**config.mk**
```make
export PLATFORM = asap7
export DESIGN_NAME = regfile_sb
export DESIGN_NICKNAME = d
export VERILOG_FILES = /design/src/rtl/regfile_sb.sv
export SDC_FILE = /design/constraint.sdc
export NUM_CORES = 2
export LEC_CHECK = 0
export BUFFER_PORTS_ARGS = -buffer_cell BUFx2_ASAP7_75t_R
export CAP_MARGIN = 25
export CORE_MARGIN = 1
export CORE_UTILIZATION = 57
export CORNER = BC
export DETAILED_ROUTE_END_ITERATION = 8
export PLACE_DENSITY = 0.84
export SLEW_MARGIN = 20
export SYNTH_ARGS = -nofsm -noshare
export SYNTH_HDL_FRONTEND = slang
export SYNTH_SLANG_ARGS = --single-unit
```
**constraint.sdc**
```tcl
# times in ps, capacitances in fF
create_clock -name clk -period 230 [get_ports clk]
set_clock_uncertainty 15 [all_clocks]
set_input_delay 11.5 -clock clk [delete_from_list [all_inputs] [get_ports clk]]
set_output_delay 11.5 -clock clk [all_outputs]
set_load 0.5 [all_outputs]
```
**src/rtl/regfile_sb.sv**
```systemverilog
// Multi-port integer register file: NRP combinational read ports with same-cycle
// write bypass, NWP write ports, a per-register busy scoreboard and a post-reset clear sweep.
module regfile_sb #(
  parameter int XLEN      = 32,
  parameter int REG_NUM   = 32,
  parameter int ADDR_SIZE = 5,
  parameter int NRP       = 2,
  parameter int NWP       = 2
) (
  input  logic                     clk,
  input  logic                     rst,
  output logic                     init_done,
  input  logic [NRP*ADDR_SIZE-1:0] rd_addr,
  output logic [NRP*XLEN-1:0]      rd_data,
  output logic [NRP-1:0]           rd_busy,
  input  logic [NWP-1:0]           wr_en,
  input  logic [NWP*ADDR_SIZE-1:0] wr_addr,
  input  logic [NWP*XLEN-1:0]      wr_data,
  input  logic                     iss_en,
  input  logic [ADDR_SIZE-1:0]     iss_rd,
  output logic [REG_NUM-1:0]       sb_busy,
  output logic                     dbg_state_o
);

  typedef enum logic {
    CLEAR = 1'b0,
    READY = 1'b1
  } state_e;

  state_e                 state_q, state_d;
  logic [ADDR_SIZE-1:0]   idx_q, idx_d;
  logic                   init_done_q, init_done_d;
  logic [XLEN-1:0]        regs_q [REG_NUM];
  logic [XLEN-1:0]        regs_d [REG_NUM];
  logic [REG_NUM-1:0]     busy_q, busy_d;
  logic [NWP-1:0]         wr_ok;
  logic                   ready;

  // True for an architectural, writable register (not x0, not past REG_NUM).
  function automatic logic addr_ok(input logic [ADDR_SIZE-1:0] a);
    return (a != '0) && (int'(a) < REG_NUM);
  endfunction

  assign ready       = (state_q == READY);
  assign init_done   = init_done_q;
  assign sb_busy     = busy_q;
  assign dbg_state_o = state_q;

  always_comb begin
    for (int j = 0; j < NWP; j++) begin
      wr_ok[j] = ready && wr_en[j] && addr_ok(wr_addr[j*ADDR_SIZE +: ADDR_SIZE]);
    end
  end

  always_comb begin
    state_d     = state_q;
    idx_d       = idx_q;
    init_done_d = init_done_q;
    case (state_q)
      CLEAR: begin
        idx_d = idx_q + ADDR_SIZE'(1);
        if (idx_q == ADDR_SIZE'(REG_NUM - 1)) begin
          state_d     = READY;
          init_done_d = 1'b1;
        end
      end
      READY:   state_d = READY;
      default: state_d = CLEAR;
    endcase
  end

  // Later write ports overwrite earlier ones, so the highest-index port wins a collision.
  always_comb begin
    for (int r = 0; r < REG_NUM; r++) begin
      regs_d[r] = regs_q[r];
      if (!ready && idx_q == ADDR_SIZE'(r)) regs_d[r] = '0;
      for (int j = 0; j < NWP; j++) begin
        if (wr_ok[j] && wr_addr[j*ADDR_SIZE +: ADDR_SIZE] == ADDR_SIZE'(r)) begin
          regs_d[r] = wr_data[j*XLEN +: XLEN];
        end
      end
    end
  end

  // Issue is applied after the write clear so a new producer supersedes a retiring one.
  always_comb begin
    busy_d = busy_q;
    for (int r = 1; r < REG_NUM; r++) begin
      for (int j = 0; j < NWP; j++) begin
        if (wr_ok[j] && wr_addr[j*ADDR_SIZE +: ADDR_SIZE] == ADDR_SIZE'(r)) busy_d[r] = 1'b0;
      end
      if (ready && iss_en && addr_ok(iss_rd) && iss_rd == ADDR_SIZE'(r)) busy_d[r] = 1'b1;
    end
    busy_d[0] = 1'b0;
  end

  always_ff @(posedge clk) begin
    if (rst) begin
      state_q     <= CLEAR;
      idx_q       <= '0;
      busy_q      <= '0;
      init_done_q <= 1'b0;
    end else begin
      state_q     <= state_d;
      idx_q       <= idx_d;
      busy_q      <= busy_d;
      init_done_q <= init_done_d;
    end
  end

  always_ff @(posedge clk) begin
    if (!rst) regs_q <= regs_d;
  end

  for (genvar i = 0; i < NRP; i++) begin : g_rd
    logic [ADDR_SIZE-1:0] a;
    logic [XLEN-1:0]      d;
    logic                 hit;

    assign a = rd_addr[i*ADDR_SIZE +: ADDR_SIZE];

    always_comb begin
      d   = '0;
      hit = 1'b0;
      if (ready && addr_ok(a)) begin
        d = regs_q[a];
        for (int j = 0; j < NWP; j++) begin
          if (wr_ok[j] && wr_addr[j*ADDR_SIZE +: ADDR_SIZE] == a) begin
            d   = wr_data[j*XLEN +: XLEN];
            hit = 1'b1;
          end
        end
      end
    end

    assign rd_data[i*XLEN +: XLEN] = d;
    assign rd_busy[i] = ready && addr_ok(a) && busy_q[a] && !hit;
  end

endmodule
```
==> results.toml <==
[outcome]
outcome = "finished with violations"
violations = "setup timing"

[route]
drt-m2-wl_um = 8790
post_drt_wl_per_cell_um = 4.61
antenna_left = 0
wl_m3_um = 18900
drc_errors = 0
num_vias = 107000
wl_um = 46200
drtIter0Drc = 5756
vias_per_cell = 10.7
drtPass1Iterations = 7
route.m4.wl_um = 12100

[yosys]
synth_nets = 8873
syn_avg_cell_area_um2 = 0.117
netlist_area_um2 = 1030
synth_seq_cells = 1030
yosysSeqAreaShare_pct = 29.2
synth_cells = 8779
async_flop_share_pct = 0
yosysWarningCount = 1
ys_types = 43
synth_ff_type = "DFFHQNx1"

[layout]
finalInstanceArea_um2 = 1180
fill_cells = 7816
drive_gt1_share_pct = 45.6
areaGrowthSynthToFinish_pct = 15.0
final_util_pct = 65.7
final_nets = 9663
num_antenna_cells = 0

[global_routing]
grt_start_max_net_pins = 55
grt_pass1_wl_um = 60300
gr-total-overflow = 0
grt_pass1_vias = 88200
grtUsageTotal_pct = 25.7

[floorplanning]
core_um2 = 1800
die-width_um = 44.5
die-height_um = 44.5
die_area_um2 = 1980
pin_count = 194
num_rows = 157
start_util_pct = 57.2

[timing]
max_freq_ghz = 2.89
rsz0062_at_grt = "true"
slew_headroom_pct = 44.7
finalHoldViolations = 0
post-route-period-util_pct = 150
worstMarginPinSlew_ps = 177
hold_slack_ps = 4.09
final.setup.worst_slack_ps = -116
finalSetupViolCount = 1084
period_needed_ps = 346
final-max-slew-violation-count = 0

[power]
pwr_density_cell_nw_per_um2 = 16100
peakVddDrop_mv = 11.3
combPwrFrac_pct = 26.4
power_switching_mw = 5.73
p_sw_share_pct = 30.0
p_int_mw = 13.4
power_frac_clock_pct = 29.3
p_seq_share_pct = 44.3
p_leak_nw = 878

[clock_network]
cts_buffers = 55
root_buffer = "BUFx8"
h-tree-depth = 2
clockBufferDepth = 3
cts_tree = "done"
clk_latency_ps = 93
clock-sinks = 1030
clk_pin_slew_ps = 21

[worst_setup_path]
worstPathRequired_ps = 204
end_kind = "primary output"
cp_data_arrival_time_ps = 319
worstSetupPathType = "flop to primary output"
path_max_fanout = 12
start_kind = "flop"

[placed_design]
dp_slack_ps = -70.7
dp_hpwl_um = 29900
placed_area_um2 = 1100
place.gp.congestion = 0.738
port-buffer-count = 192

[run]
drv_cap = 0

[hold_path]
hold_class = "primary input to flop"
## cell families (layout without fill, tap and decap cells)
| family | after synthesis | count (layout) | synth area share [%] |
|---|---|---|---|
| compound gates | 3692 | 3692 | 41.4 |
| other cells | 1 | 1 | 0.00425 |
| flops | 1030 | 1030 | 29.2 |
| simple gates | 1995 | 2002 | 17.2 |
| xor+xnor | 22 | 22 | 0.343 |
| buf+inv | 2039 | 2868 | 11.8 |
## worst max-delay path, cell delays in order (launching register included)
cell	delay [ps]
DFFHQNx1	45
INVx3	10
OA211x2	34
NAND3x2	15
BUFx6f	17
NOR2x1	16
BUFx6f	20
AO32x1	27
AO21x1	18
BUFx2	14
## worst paths after layout
check	startpoint	endpoint	slack, ps	cells after the start
setup reg to reg	dbg_state_o	regs_q[664]	-73	11
setup / recovery	dbg_state_o	rd_data[56]	-116	9
hold reg to reg	init_done	init_done	21	1
hold / removal	wr_data[28]	regs_q[444]	4	6
## cell usage after synthesis, drive strengths merged, types with 39 or more instances
| cell type | instances | area share [%] |
|---|---|---|
| AOI22 | 80 | 1.1 |
| BUF | 1053 | 7.6 |
| OR4 | 57 | 0.57 |
| AO32 | 39 | 0.44 |
| OA21 | 1137 | 11 |
| NAND2 | 869 | 7.4 |
| INV | 986 | 4.2 |
| NOR2 | 72 | 0.62 |
| AND3 | 341 | 2.9 |
| OR3 | 281 | 2.4 |
| AND2 | 315 | 2.7 |
| AO221 | 854 | 12 |
| OA211 | 820 | 9.3 |
| AO22 | 82 | 1.0 |
| AO21 | 601 | 5.1 |
| DFFHQN | 1030 | 29 |
## power groups by stage
stage               sequential, mW  combinational (mW)  clock (mW)
global route                  8.47                5.07        5.62
detailed placement            8.65                4.63           0
CTS                           8.44                4.84        5.43
floorplan                     8.60                3.69           0
finish                        8.45                5.05        5.59
global placement              8.63                4.58           0
## cell usage in the layout (no fill, tap or decap), types with 12 or more instances in the layout
master,instances
XNOR2x2,22
NAND2x2,64
NOR2x2,29
AO221x1,853
AOI22x1,80
OA33x2,12
OAI21x1,20
OR2x6,14
AO32x1,39
BUFx16f,52
BUFx12f,39
NAND2x1,806
DFFHQNx1,1029
OA211x2,820
AO21x2,20
AO22x1,78
AOI21x1,29
OR3x1,278
BUFx4f,42
AO21x1,581
OR2x2,20
OA21x2,1137
INVx1,974
NOR2x1,43
BUFx3,784
BUFx6f,483
OR4x1,57
AND2x2,297
AND3x1,328
AND2x4,18
BUFx2,447
AND4x1,12
## final cells by class
cell class	count	area, um2	area share, %
sequential	1030	300	25.4
timing repair buffer	1779	186	15.7
multi-input combinational	5716	617	52.1
clock inverter	11	1.46	0.123
inverter	986	43.4	3.67
tap	393	11.5	0.969
tie	1	0.0437	0.00370
clock buffer	92	23.7	2.00
## registers in the layout, indices dropped and copies added (netlist names)
name and flops:
idx_q 5, regs_q 992, sb_busy 31, init_done 1, dbg_state_o 1
## stage by stage
step           cells  TNS, ps  power, mW
2_1_floorplan   8779    -4028       12.3
3_3_place_gp    9449   -24737       13.2
3_5_place_dp    9449   -25938       13.3
4_1_cts         9962   -42283       18.7
5_1_grt        10000   -54786       19.2
6_report       10000   -56296       19.1
## repair_timing
item,4_1_cts,5_1_grt
pin swaps,149,85
setup buffers,62,28
resized for setup,437,120
endpoints found under the hold margin,1030,1
hold buffers,275,1
gates cloned,74,28
endpoints found under the setup margin,1063,1081
## metal layers
| layer | track usage [%] | part of all wire (%) |
|---|---|---|
| M7 | 1.61 | 0.66 |
| M4 | 19.3 | 26 |
| M2 | 45.0 | 19 |
| M5 | 14.6 | 11 |
| M3 | 46.7 | 41 |
| M6 | 3.02 | 2.3 |
No activity file was read; power rests on OpenSTA's default activity.
